[src/rtl/sparse_encoder.sv]
// sparse_encoder: turns a dense signed raster frame into a stream of (value,row,col)
// entries for the non-zero pixels. The last entry of a frame carries out_last.
// A one-entry pending register delays each entry until the next non-zero pixel
// or the end of the frame, so the final entry can be tagged before it is queued.
// Build macro SPARSE_ENC_THRESH_EN adds a 'thresh' input; pixels whose magnitude
// is <= thresh are then treated as zero.
module sparse_encoder #(
  parameter int unsigned dataRowNum       = 28,
  parameter int unsigned wordLength       = 8,
  parameter int unsigned doublewordLength = 16
) (
  input  logic                         clk,
  input  logic                         irst_n,
  input  logic                         start,
  input  logic                         in_valid,
  output logic                         in_ready,
  input  logic signed [wordLength-1:0] in_pixel,
`ifdef SPARSE_ENC_THRESH_EN
  input  logic [wordLength-1:0]        thresh,
`endif
  output logic                         out_valid,
  input  logic                         out_ready,
  output logic signed [wordLength-1:0] out_value,
  output logic [wordLength-1:0]        out_row,
  output logic [wordLength-1:0]        out_col,
  output logic                         out_last,
  output logic [doublewordLength-1:0]  nnz_count,
  output logic                         done
);

  localparam int unsigned PendW  = 3 * wordLength;
  localparam int unsigned EntryW = PendW + 1;
  localparam logic [wordLength-1:0] LastIdx = wordLength'(dataRowNum - 1);

  typedef enum logic [1:0] {StIdle, StScan, StFlush, StDone} state_e;

  state_e                      state_q, state_d;
  logic [wordLength-1:0]       row_q, row_d, col_q, col_d;
  logic                        pend_vld_q, pend_vld_d;
  logic [PendW-1:0]            pend_q, pend_d;
  logic [doublewordLength-1:0] nnz_q, nnz_d;

  // 2-deep output FIFO, entries packed as {last, value, row, col}
  logic [EntryW-1:0] fifo_q [2];
  logic              wr_ptr_q, rd_ptr_q;
  logic [1:0]        cnt_q;
  logic              push, pop, fifo_free, xfer, pix_nz;
  logic [EntryW-1:0] push_entry, head;

  assign fifo_free = (cnt_q != 2'd2);
  assign in_ready  = (state_q == StScan) && fifo_free;
  assign xfer      = in_valid && in_ready;
  assign out_valid = (cnt_q != 2'd0);
  assign pop       = out_valid && out_ready;
  assign head      = fifo_q[rd_ptr_q];
  assign nnz_count = nnz_q;

  // Stale FIFO contents are masked so idle outputs read as zero.
  assign {out_last, out_value, out_row, out_col} = out_valid ? head : '0;

`ifdef SPARSE_ENC_THRESH_EN
  logic [wordLength:0] pix_mag;
  // Magnitude one bit wider than the pixel so the most negative value maps cleanly.
  always_comb begin
    pix_mag = in_pixel[wordLength-1] ? ((wordLength + 1)'(0) - {1'b1, in_pixel})
                                     : {1'b0, in_pixel};
  end
  assign pix_nz = (pix_mag > {1'b0, thresh});
`else
  assign pix_nz = (in_pixel != '0);
`endif

  // Next-state, counter, pending-register and FIFO-push decisions.
  always_comb begin
    state_d    = state_q;
    row_d      = row_q;
    col_d      = col_q;
    pend_vld_d = pend_vld_q;
    pend_d     = pend_q;
    nnz_d      = nnz_q;
    push       = 1'b0;
    push_entry = '0;
    done       = 1'b0;
    unique case (state_q)
      StIdle: begin
        if (start) begin
          state_d    = StScan;
          row_d      = '0;
          col_d      = '0;
          pend_vld_d = 1'b0;
          nnz_d      = '0;
        end
      end
      StScan: begin
        if (xfer) begin
          if (col_q == LastIdx) begin
            col_d = '0;
            row_d = row_q + 1'b1;
          end else begin
            col_d = col_q + 1'b1;
          end
          if (pix_nz) begin
            // The older entry is now known not to be the last one.
            if (pend_vld_q) begin
              push       = 1'b1;
              push_entry = {1'b0, pend_q};
            end
            pend_vld_d = 1'b1;
            pend_d     = {in_pixel, row_q, col_q};
          end
          if ((row_q == LastIdx) && (col_q == LastIdx)) begin
            state_d = StFlush;
          end
        end
      end
      StFlush: begin
        if (pend_vld_q) begin
          if (fifo_free) begin
            push       = 1'b1;
            push_entry = {1'b1, pend_q};
            pend_vld_d = 1'b0;
          end
        end else if (!out_valid) begin
          state_d = StDone;
        end
      end
      StDone: begin
        done    = 1'b1;
        state_d = StIdle;
      end
      default: state_d = StIdle;
    endcase
    if (push) begin
      nnz_d = nnz_q + 1'b1;
    end
  end

  // Control state, scan counters, pending entry and non-zero count.
  always_ff @(posedge clk or negedge irst_n) begin
    if (!irst_n) begin
      state_q    <= StIdle;
      row_q      <= '0;
      col_q      <= '0;
      pend_vld_q <= 1'b0;
      pend_q     <= '0;
      nnz_q      <= '0;
    end else begin
      state_q    <= state_d;
      row_q      <= row_d;
      col_q      <= col_d;
      pend_vld_q <= pend_vld_d;
      pend_q     <= pend_d;
      nnz_q      <= nnz_d;
    end
  end

  // Output FIFO storage and pointers; push and pop may happen together.
  always_ff @(posedge clk or negedge irst_n) begin
    if (!irst_n) begin
      fifo_q[0] <= '0;
      fifo_q[1] <= '0;
      wr_ptr_q  <= 1'b0;
      rd_ptr_q  <= 1'b0;
      cnt_q     <= 2'd0;
    end else begin
      if (push) begin
        fifo_q[wr_ptr_q] <= push_entry;
        wr_ptr_q         <= ~wr_ptr_q;
      end
      if (pop) begin
        rd_ptr_q <= ~rd_ptr_q;
      end
      cnt_q <= cnt_q + {1'b0, push} - {1'b0, pop};
    end
  end

endmodule

[config.mk]
export PLATFORM = ihp-sg13g2
export DESIGN_NAME = sparse_encoder
export DESIGN_NICKNAME = d
export VERILOG_FILES = /design/src/rtl/sparse_encoder.sv
export SDC_FILE = /design/constraint.sdc
export NUM_CORES = 1
export LEC_CHECK = 0
export BUFFER_PORTS_ARGS = -buffer_cell sg13g2_buf_2
export CORE_ASPECT_RATIO = 1.25
export CORE_MARGIN = 30
export CORE_UTILIZATION = 45
export CTS_BUF_LIST = sg13g2_buf_16
export CTS_CLUSTER_SIZE = 6
export DETAILED_ROUTE_END_ITERATION = 16
export PLACE_DENSITY = 0.68
export SLEW_MARGIN = 20
export SYNTH_ARGS = -nofsm -noshare
export SYNTH_HDL_FRONTEND = slang
export SYNTH_SLANG_ARGS = --single-unit
[constraint.sdc]
create_clock -name clk -period 3.24 [get_ports clk]
set_input_delay 0.162 -clock clk [delete_from_list [all_inputs] [get_ports clk]]
set_output_delay 0.162 -clock clk [all_outputs]
set_load 0.01 [all_outputs]
==> flow_metrics.env, run 1 <==
export IMPL_status="finished with violations"
export IMPL_violations="fanout limit"
export IMPL_fin_setup_tns_ns=0
export IMPL_cts_hold_buf=0
export IMPL_start_util_pct=45.6
export IMPL_cts_max_level=5
export IMPL_first_pass_iters=4
export IMPL_syn_to_final_growth_pct=25.9
export IMPL_drive_gt1_share_pct=17.3
export IMPL_holdCritPathClass="in2async"
export IMPL_worst_path_buf_inv=3
export IMPL_portBuffers=56
export IMPL_via_per_inst=6.33
export IMPL_cts_tree="done"
export IMPL_crit_path_start="state_q[1]"
export IMPL_crit_path_top_delay_cell="nor2_1"
export IMPL_place_congestion=0.505
export IMPL_cp_cell_sequence="buf_1, nor2b_2, and4_2, a21oi_2, nor2_1, buf_2, buf_1, mux2_1"
export IMPL_finalPower_w=0.00707
export IMPL_num_rows=44
export IMPL_critical_path_top_delay_family="simple AND/OR/NAND/NOR gates"
export IMPL_syn_cell_area_mm2=0.0101
export IMPL_relSlewSlack_pct=78.5
export IMPL_rsz0062_at_grt="false"
export IMPL_finClkSkew_ns=0.0138
export IMPL_p_leak_nw=711
export IMPL_synth_xor_area_share_pct=1.72
export IMPL_io_pins=57
export IMPL_die_area_mm2=0.0442
export IMPL_tightest_slew_ns=0.540
export IMPL_hold_violations=0
export IMPL_wl_per_cell_um=29.2
export IMPL_die_w_um=194
export IMPL_cp_arrival_ns=2.13
export IMPL_setup_worst_path_start_class="flop"
export IMPL_power_density_mw_per_mm2=555
export IMPL_route_vias_total=4167
export IMPL_finalMaxSlewViolations=0
export IMPL_tap_cells=0
export IMPL_drt_metal2_wl_um=11100
export IMPL_grt_pass1_vias=4238
export IMPL_cts_clk_slew_worst_paths_ns=0.02
export IMPL_clock_sinks=113
export IMPL_synth_avg_cell_area_um2=19.1
export IMPL_clock_path_buffers=3
export IMPL_critical_path_depth=8
export IMPL_synth_most_common_cell="dfrbpq_1"
export IMPL_fanout_violations=1
export IMPL_postCtsResizedCells=0
export IMPL_clk_latency_ns=0.29
export IMPL_holdWs_ns=0.0672
export IMPL_utilization_pct=57.4
export IMPL_peakVddDrop_mv=7.92
export IMPL_synth_area_leaders="dfrbpq_1, mux2_1, nand2_1, a21oi_1, nand2b_1"
export IMPL_nets=658
export IMPL_critPathKind="reg2reg"
export IMPL_synth_comb_area_leader="simple AND/OR/NAND/NOR gates"
export IMPL_timing_fmax_ghz=0.508
export IMPL_synth_commonest_cells="dfrbpq_1, mux2_1, nand2_1"
export IMPL_regToRegEndpoint="fifo_q[35]"
export IMPL_grt_start_max_net_pins=17
export IMPL_seq_area_frac_synth_pct=54.7
export IMPL_yosysUniqueCellTypes=37
export IMPL_grt_pass1_wl_um=29800
export IMPL_synth_mux_area_share_pct=11.8
export IMPL_synth_compound_area_share_pct=6.76
export IMPL_setup_viol=0
export IMPL_worstSetupEndpoint="fifo_q[35]"
export IMPL_reg2reg_depth=8
export IMPL_cts_made_buffers=49
export IMPL_top_layer_used="Metal5"
export IMPL_fin_ws_ns=1.27
export IMPL_crit_fanout=8
export IMPL_regToRegStartpoint="state_q[1]"
export IMPL_wl_metal3_um=7640
export IMPL_grt_overflow_total=0
export IMPL_worst_r2r_setup_slack_ns=1.27
export IMPL_diodes=0
export IMPL_dieHeight_um=228
export IMPL_synth_simple_area_share_pct=18.2
export IMPL_antenna_found_initial=0
export IMPL_grtUsageTotal_pct=5.97
export IMPL_yosysTopAreaCell="dfrbpq_1"
export IMPL_postCtsSetupRepairBufs=0
export IMPL_route_metal4_wl_um=520
export IMPL_synthFlopType="dfrbpq_1"
export IMPL_cpMostUsedCell="buf_1"
export IMPL_cp_required_ns=3.40
export IMPL_syn_inst=529
export IMPL_dpl_worst_slack_ns=1.27
export IMPL_antenna_left=0
export IMPL_detail_route_iter0_violations=196
export IMPL_post_route_min_period_ns=1.97
export IMPL_wl_um=19200
export IMPL_endpoint_kind="flop"
export IMPL_synth_top_area_share_pct=54.7
export IMPL_root_buffer="buf_16"
export IMPL_core_area_mm2=0.0222
export IMPL_max_cap_viol_count=0
export IMPL_synth_nets=542
export IMPL_ys_ff_latch=113
export IMPL_hpwl_um=13600
export IMPL_finalCritPeriodShare_pct=60.7
export IMPL_route_detailed_drc=0
export IMPL_ys_warn_count=1
export IMPL_max_stage_delay_ns=0.39
==> stage by stage <==
stage	cells	cell area [um^2]
after CTS	658	12700
after global routing	658	12700
after global placement	594	10400
after floorplan	529	10100
after detailed placement	594	10400
final	658	12700
==> registers in the layout, indices dropped and copies added (netlist names), 2 cells and up <==
| name | count |
|---|---|
| col_q | 8 |
| pend_q | 24 |
| state_q | 2 |
| cnt_q | 2 |
| fifo_q | 50 |
| nnz_count | 16 |
| row_q | 8 |
==> final cells by class <==
type                    count  area (um^2)
fillers                  1098         9460
flip-flops and latches    113         5540
multi-input cells         352         3890
clock buffers              49         2220
repair buffers            108          887
inverters                  21          116
clock inverters            15         81.6
==> cells in the final DEF (no fill, tap or decap), types with 4 or more instances in the layout <==
master / n
buf_1: 51
a21oi_1: 42
buf_2: 57
nor2b_1: 4
nor4_1: 7
a21o_1: 6
inv_1: 35
o21ai_1: 15
nand4_1: 13
nor2_1: 20
nand2_1: 56
nand2b_1: 36
and2_1: 6
and4_1: 6
buf_16: 49
nand3_1: 30
nand3b_1: 4
mux2_1: 66
nor3_1: 9
dfrbpq_1: 113
xnor2_1: 9
==> worst min-delay path by stage <==
stage                    from        end  depth (start not counted)
finish                 irst_n  pend_q[9]                          1
floorplan              irst_n   cnt_q[0]                          0
detailed placement  pend_q[4]  pend_q[4]                          2
global placement    pend_q[4]  pend_q[4]                          2
global route           irst_n  pend_q[9]                          1
CTS                    irst_n  pend_q[9]                          1
==> layer usage <==
layer,vias to the layer above,GRT usage [%]
Metal5,-,0
Metal4,2,0
Metal3,82,8.27
Metal2,1927,16.4
Metal1,2156,-
==> where the power goes <==
part           total (W)  switching (W)  internal [W]
logic            0.00134       0.000663      0.000677
registers        0.00283       0.000266       0.00256
clock network    0.00289       0.000695       0.00220
==> cells by family after synthesis <==
logic type,Yosys count
AOI/OAI and AO/OA,70
xor gates and xnor gates,12
buffers and inverters,64
DFF,113
muxes,66
and+or+nand+nor,204
Power figures use the tool's default switching activity.
==> inputs of run 2 (changes only) <==
--- a/config.mk
+++ b/config.mk
@@ -12,7 +12,7 @@
 export CTS_BUF_LIST = sg13g2_buf_16
 export CTS_CLUSTER_SIZE = 6
 export DETAILED_ROUTE_END_ITERATION = 16
-export PLACE_DENSITY = 0.68
+export PLACE_DENSITY = 0.71
 export SLEW_MARGIN = 20
 export SYNTH_ARGS = -nofsm -noshare
 export SYNTH_HDL_FRONTEND = slang
==> constraint.sdc (replaced) <==
create_clock -name clk -period 1.8 [get_ports clk]
set_input_delay 0.09 -clock clk [delete_from_list [all_inputs] [get_ports clk]]
set_output_delay 0.09 -clock clk [all_outputs]
set_load 0.01 [all_outputs]
==> run 2 against run 1 <==
The flow still finishes with violations (fanout limit). Sequential cell count did not move. Total power increased by 81%. Global-route usage is essentially flat. Die area unchanged. Worst setup slack worse by 1.1 ns. Wire length rose by 0.76%. Sequential share of layout area is 0.84 points lower. Worst hold slack worse by 0.038 ns. Non-clock buffer count is 23 higher. Register-to-register slack lost 0.98 ns. Largest cell class unchanged.
==> flow_metrics.env, run 2 (synthesis gave the netlist of run 1 again) <==
export IMPL_num_rows=44
export IMPL_worst_r2r_setup_slack_ns=0.29
export IMPL_crit_path_top_delay_cell="dlygate4sd3_1"
export IMPL_grt_pass1_vias=4313
export IMPL_dpl_worst_slack_ns=0.232
export IMPL_cp_arrival_ns=1.80
export IMPL_cts_tree="done"
export IMPL_cp_required_ns=1.96
export IMPL_worstSetupEndpoint="fifo_q[10]"
export IMPL_first_pass_iters=4
export IMPL_place_inst=609
export IMPL_place_congestion=0.502
export IMPL_timing_fmax_ghz=0.610
export IMPL_mostFrequentLayoutCells="dfrbpq_1, mux2_1, buf_1"
export IMPL_cts_clk_slew_worst_paths_ns=0.02
export IMPL_final_common_cell="dfrbpq_1"
export IMPL_relSlewSlack_pct=84.4
export IMPL_finalMaxSlewViolations=0
export IMPL_route_vias_total=4289
export IMPL_setup_viol=0
export IMPL_wl_per_cell_um=28.5
export IMPL_via_per_inst=6.30
export IMPL_wl_um=19400
export IMPL_die_area_mm2=0.0442
export IMPL_io_pins=57
export IMPL_cts_made_buffers=49
export IMPL_post_route_min_period_ns=1.64
export IMPL_clk_latency_ns=0.29
export IMPL_diodes=0
export IMPL_cts_max_level=5
export IMPL_peakVddDrop_mv=9.14
export IMPL_crit_path_start="in_pixel[2]"
export IMPL_regMostFlops="fifo_q"
export IMPL_endpoint_kind="flop"
export IMPL_root_buffer="buf_16"
export IMPL_setup_worst_path_start_class="primary input"
export IMPL_postCtsResizedCells=0
export IMPL_route_detailed_drc=0
export IMPL_rsz0062_at_grt="false"
export IMPL_largest_register_ffs=50
export IMPL_crit_fanout=8
export IMPL_finalCritPeriodShare_pct=91.1
export IMPL_nets=681
export IMPL_cp_cell_sequence="dlygate4sd3_1, buf_2, nor4_1, nand2_1, a21o_2, nand2_2, buf_1, mux2_1"
export IMPL_multi_input_comb_area_mm2=0.00389
export IMPL_fin_ws_ns=0.160
export IMPL_holdCritPathClass="in2reg"
export IMPL_regToRegEndpoint="fifo_q[10]"
export IMPL_die_w_um=194
export IMPL_tap_cells=0
export IMPL_power_density_mw_per_mm2=983
export IMPL_final_cells=681
export IMPL_grt_start_max_net_pins=17
export IMPL_clock_sinks=113
export IMPL_clock_path_buffers=3
export IMPL_reg2reg_depth=6
export IMPL_regToRegStartpoint="cnt_q[0]"
export IMPL_dieHeight_um=228
export IMPL_antenna_found_initial=0
export IMPL_worstHoldStart="out_ready"
export IMPL_syn_to_final_growth_pct=28.4
export IMPL_grt_pass1_wl_um=30100
export IMPL_finClkSkew_ns=0.00905
export IMPL_max_stage_delay_ns=0.36
export IMPL_core_area_mm2=0.0222
export IMPL_start_util_pct=45.6
export IMPL_hold_violations=0
export IMPL_fanout_violations=1
export IMPL_antenna_left=0
export IMPL_n_fill_cell=1103
export IMPL_max_cap_viol_count=0
export IMPL_finalPower_w=0.0128
export IMPL_drive_gt1_share_pct=17.3
export IMPL_p_leak_nw=697
export IMPL_violations="fanout limit"
export IMPL_portBuffers=56
export IMPL_hpwl_um=13500
export IMPL_critPathKind="in2reg"
export IMPL_status="finished with violations"
export IMPL_fin_setup_tns_ns=0
export IMPL_tightest_slew_ns=0.391
export IMPL_seqCellArea_mm2=0.00554
export IMPL_grt_overflow_total=0
export IMPL_grtUsageTotal_pct=6.00
export IMPL_detail_route_iter0_violations=204
## run 2: cell types whose count changed in the layout (fill, tap and decap cells not counted)
cell,previous run,this run
dlygate4sd3_1,0,8
buf_1,51,62
buf_4,0,1
buf_2,57,60
## run 2: how the worst min path moves through the flow
stage	endpoint	slack (ns)	cells past startpoint
5_1_grt	rd_ptr_q	0.01	3
6_report	rd_ptr_q	0.03	3
2_1_floorplan	cnt_q[0]	0.19	0
4_1_cts	pend_q[18]	0.003	2
3_3_place_gp	pend_q[4]	0.29	2
3_5_place_dp	pend_q[23]	0.30	2
## run 2: metrics by stage
| step | utilization, % | instance area [um^2] | hold slack [ns] |
|---|---|---|---|
| floorplan | - | 10100 | 0.187 |
| global placement | 47.6 | 10600 | 0.285 |
| detailed placement | 47.6 | 10600 | 0.297 |
| CTS | 58.4 | 13000 | 0.00301 |
| global route | 58.5 | 13000 | 0.0136 |
| finish | 58.5 | 13000 | 0.0294 |
## run 2: area by class of cell
| type | count | area share, % |
|---|---|---|
| timing repair buffer | 131 | 8.77 |
| clock buffer | 49 | 17.1 |
| inverter | 21 | 0.894 |
| clock inverter | 15 | 0.629 |
| sequential | 113 | 42.6 |
| multi-input combinational | 352 | 30.0 |
## run 2: timing repair
action,in CTS,in global routing
setup buffers,0,0
hold buffers,6,2
endpoints found under the hold margin,6,2
## run 2: where the power goes
| group | total, W | switching, W | internal [W] |
|---|---|---|---|
| clock | 0.00522 | 0.00126 | 0.00396 |
| combinational | 0.00246 | 0.00120 | 0.00126 |
| sequential | 0.00509 | 0.000475 | 0.00462 |
## run 2: critical path, delay by kind of cell
family | cells | cell delay (ns)
AO/OA/AOI/OAI | 1 | 0.21
multiplexers | 1 | 0.23
buffers and inverters | 3 | 0.68
AND/OR/NAND/NOR | 3 | 0.59
## run 2: layer usage
metal | global-route usage (%) | up-vias | wire (um)
Metal1 | - | 2202 | -
Metal5 | 0 | - | 0
Metal3 | 8.68 | 64 | 7710
Metal2 | 16.1 | 2023 | 11400
Metal4 | 0 | 0 | 261
==> inputs of run 3 (changes only) <==
--- a/config.mk
+++ b/config.mk
@@ -5,6 +5,7 @@
 export SDC_FILE = /design/constraint.sdc
 export NUM_CORES = 1
 export LEC_CHECK = 0
+export ABC_AREA = 1
 export BUFFER_PORTS_ARGS = -buffer_cell sg13g2_buf_2
 export CORE_ASPECT_RATIO = 1.25
 export CORE_MARGIN = 30
==> run 3 against run 2 <==
The run still ends with fanout limit unresolved. Via count rose by 4.8%. Core utilization grew 3.4 points. Worst hold slack improved by 0.013 ns. Area after synthesis fell by 5.8%. Wire length down 2.7%. Critical path depth is 3 higher. Final cell count rose by 13%. First-iteration DRC count down 4.4%. Worst setup slack worse by 0.010 ns. Clock power hardly changed. Non-clock buffer count shrank 2. Critical path type unchanged. Highest routed layer unchanged.
==> flow_metrics.env, run 3 <==
export IMPL_violations="fanout limit"
export IMPL_worst_r2r_setup_slack_ns=0.16
export IMPL_synthFlopType="dfrbpq_1"
export IMPL_cp_cell_sequence="dlygate4sd3_1, buf_2, nor4_1, and2_1, nor2_2, nand2_1, nand2_1, nor2_2, inv_1, buf_1, o21ai_1"
export IMPL_worstHoldStart="in_valid"
export IMPL_nets=767
export IMPL_regToRegStartpoint="state_q[0]"
export IMPL_tap_cells=0
export IMPL_finClkSkew_ns=0.00635
export IMPL_io_pins=57
export IMPL_crit_path_top_delay_cell="dlygate4sd3_1"
export IMPL_yosysTopAreaCell="dfrbpq_1"
export IMPL_clk_latency_ns=0.28
export IMPL_mostFrequentLayoutCells="o21ai_1, dfrbpq_1, inv_1"
export IMPL_power_density_mw_per_mm2=973
export IMPL_grt_start_max_net_pins=17
export IMPL_wl_per_cell_um=24.6
export IMPL_relSlewSlack_pct=90.3
export IMPL_hold_violations=0
export IMPL_syn_to_final_growth_pct=33.7
export IMPL_die_area_mm2=0.0423
export IMPL_start_util_pct=46.3
export IMPL_peakVddDrop_mv=36.9
export IMPL_fanout_violations=1
export IMPL_final_common_cell="o21ai_1"
export IMPL_place_inst=694
export IMPL_max_cap_viol_count=0
export IMPL_grt_pass1_vias=4501
export IMPL_status="finished with violations"
export IMPL_regToRegEndpoint="nnz_count[15]"
export IMPL_cts_tree="done"
export IMPL_finalCritPeriodShare_pct=91.7
export IMPL_num_rows=42
export IMPL_route_detailed_drc=0
export IMPL_final_cells=767
export IMPL_hpwl_um=13500
export IMPL_regMostFlops="fifo_q"
export IMPL_route_vias_total=4493
export IMPL_diodes=0
export IMPL_die_w_um=190
export IMPL_dpl_worst_slack_ns=0.124
export IMPL_largest_register_ffs=50
export IMPL_clock_path_buffers=3
export IMPL_post_route_min_period_ns=1.65
export IMPL_timing_fmax_ghz=0.606
export IMPL_grt_pass1_wl_um=29100
export IMPL_holdCritPathClass="in2reg"
export IMPL_endpoint_kind="flop"
export IMPL_core_area_mm2=0.0206
export IMPL_synth_avg_cell_area_um2=15.8
export IMPL_setup_worst_path_start_class="primary input"
export IMPL_worst_hold_path_endpoint="col_q[0]"
export IMPL_crit_fanout=8
export IMPL_holdWs_ns=0.0420
export IMPL_ys_ff_latch=113
export IMPL_antenna_left=0
export IMPL_cts_max_level=5
export IMPL_reg2reg_depth=14
export IMPL_syn_inst=603
export IMPL_detail_route_iter0_violations=195
export IMPL_syn_cell_area_mm2=0.00953
export IMPL_cts_clk_slew_worst_paths_ns=0.02
export IMPL_seq_area_frac_synth_pct=58.1
export IMPL_max_stage_delay_ns=0.36
export IMPL_synth_top_area_share_pct=58.1
export IMPL_via_per_inst=5.86
export IMPL_fin_ws_ns=0.149
export IMPL_tightest_slew_ns=0.243
export IMPL_grt_overflow_total=0
export IMPL_first_pass_iters=5
export IMPL_cp_required_ns=1.94
export IMPL_drive_gt1_share_pct=18.8
export IMPL_critPathKind="in2reg"
export IMPL_p_leak_nw=604
export IMPL_place_congestion=0.516
export IMPL_worstHoldPathCells=3
export IMPL_synth_area_leaders="dfrbpq_1, o21ai_1, nand2_1, inv_1, a21oi_1"
export IMPL_cts_made_buffers=49
export IMPL_portBuffers=56
export IMPL_synth_most_common_cell="o21ai_1"
export IMPL_root_buffer="buf_16"
export IMPL_grtUsageTotal_pct=6.01
export IMPL_setup_viol=0
export IMPL_ys_warn_count=1
export IMPL_synth_commonest_cells="o21ai_1, dfrbpq_1, nand2_1"
export IMPL_n_fill_cell=996
export IMPL_finalMaxSlewViolations=0
export IMPL_cp_arrival_ns=1.79
export IMPL_wl_um=18900
export IMPL_antenna_found_initial=0
export IMPL_fin_setup_tns_ns=0
export IMPL_yosysUniqueCellTypes=26
export IMPL_clock_sinks=113
export IMPL_synth_nets=616
export IMPL_dieHeight_um=223
-- run 3: cell count changes after synthesis, sizes merged, moves of 14 or more --
cell    change
o21ai     +103
inv        +78
mux2       -66
nand2      +55
nand2b     -32
nor2       +16
nand3      -15
buf        -14
-- run 3: kinds of logic after synthesis --
family,Yosys count,share of synthesized area [%]
and+or+nand+nor,194,16.7
AOI/OAI and AO/OA,160,15.3
buffers and inverters,128,8.69
DFF,113,58.1
xor gates and xnor gates,8,1.22
-- run 3: worst max-delay path: cells and delay by family --
family,cells,cell delay (ns)
AOI/OAI and AO/OA,1,0.11
buffers and inverters,4,0.78
and+or+nand+nor,6,0.80
-- run 3: how the worst max path moves through the flow --
stage / startpoint / end / slack, ns
floorplan: nnz_count[0] / nnz_count[15] / 0.41
global placement: nnz_count[0] / nnz_count[15] / 0.24
detailed placement: nnz_count[0] / nnz_count[15] / 0.12
CTS: in_pixel[2] / nnz_count[8] / 0.05
global route: nnz_count[0] / nnz_count[15] / -0.005
finish: in_pixel[6] / nnz_count[8] / 0.15
-- run 3: repair_timing --
action / CTS / global route
resized for setup: 0 / 3
endpoints found under the setup margin: 0 / 9
setup buffers: 0 / 1
hold endpoints to repair: 8 / 0
hold buffers: 8 / 0
-- run 3: final cells by class --
class | count | area, um^2 | area share, %
sequential | 113 | 5540 | 43.5
timing repair buffer | 129 | 1170 | 9.20
clock buffer | 49 | 2220 | 17.4
multi-input combinational | 362 | 3180 | 24.9
inverter | 99 | 550 | 4.32
clock inverter | 15 | 81.6 | 0.641
-- run 3: through the flow --
| step | total power, W | util (%) | area, um^2 |
|---|---|---|---|
| floorplan | 0.00624 | - | 9530 |
| global placement | 0.00709 | 49.9 | 10300 |
| detailed placement | 0.00718 | 49.9 | 10300 |
| CTS | 0.0125 | 61.8 | 12700 |
| global route | 0.0129 | 61.9 | 12700 |
| finish | 0.0124 | 61.9 | 12700 |
-- run 3: where the power goes --
group,internal (W),switching [W],total (W)
sequential,0.00455,0.000289,0.00484
combinational,0.000879,0.00146,0.00234
clock,0.00396,0.00125,0.00521
-- run 3: metal layers --
metal   up-vias  global-route usage [%]  part of all wire (%)  wire length, um
Metal1     2345                       -                     -                -
Metal2     2028                    16.3                    57            10800
Metal3      120                    8.68                    40             7460
Metal4        0                       0                   3.2              601
Metal5        -                       0                     0                0
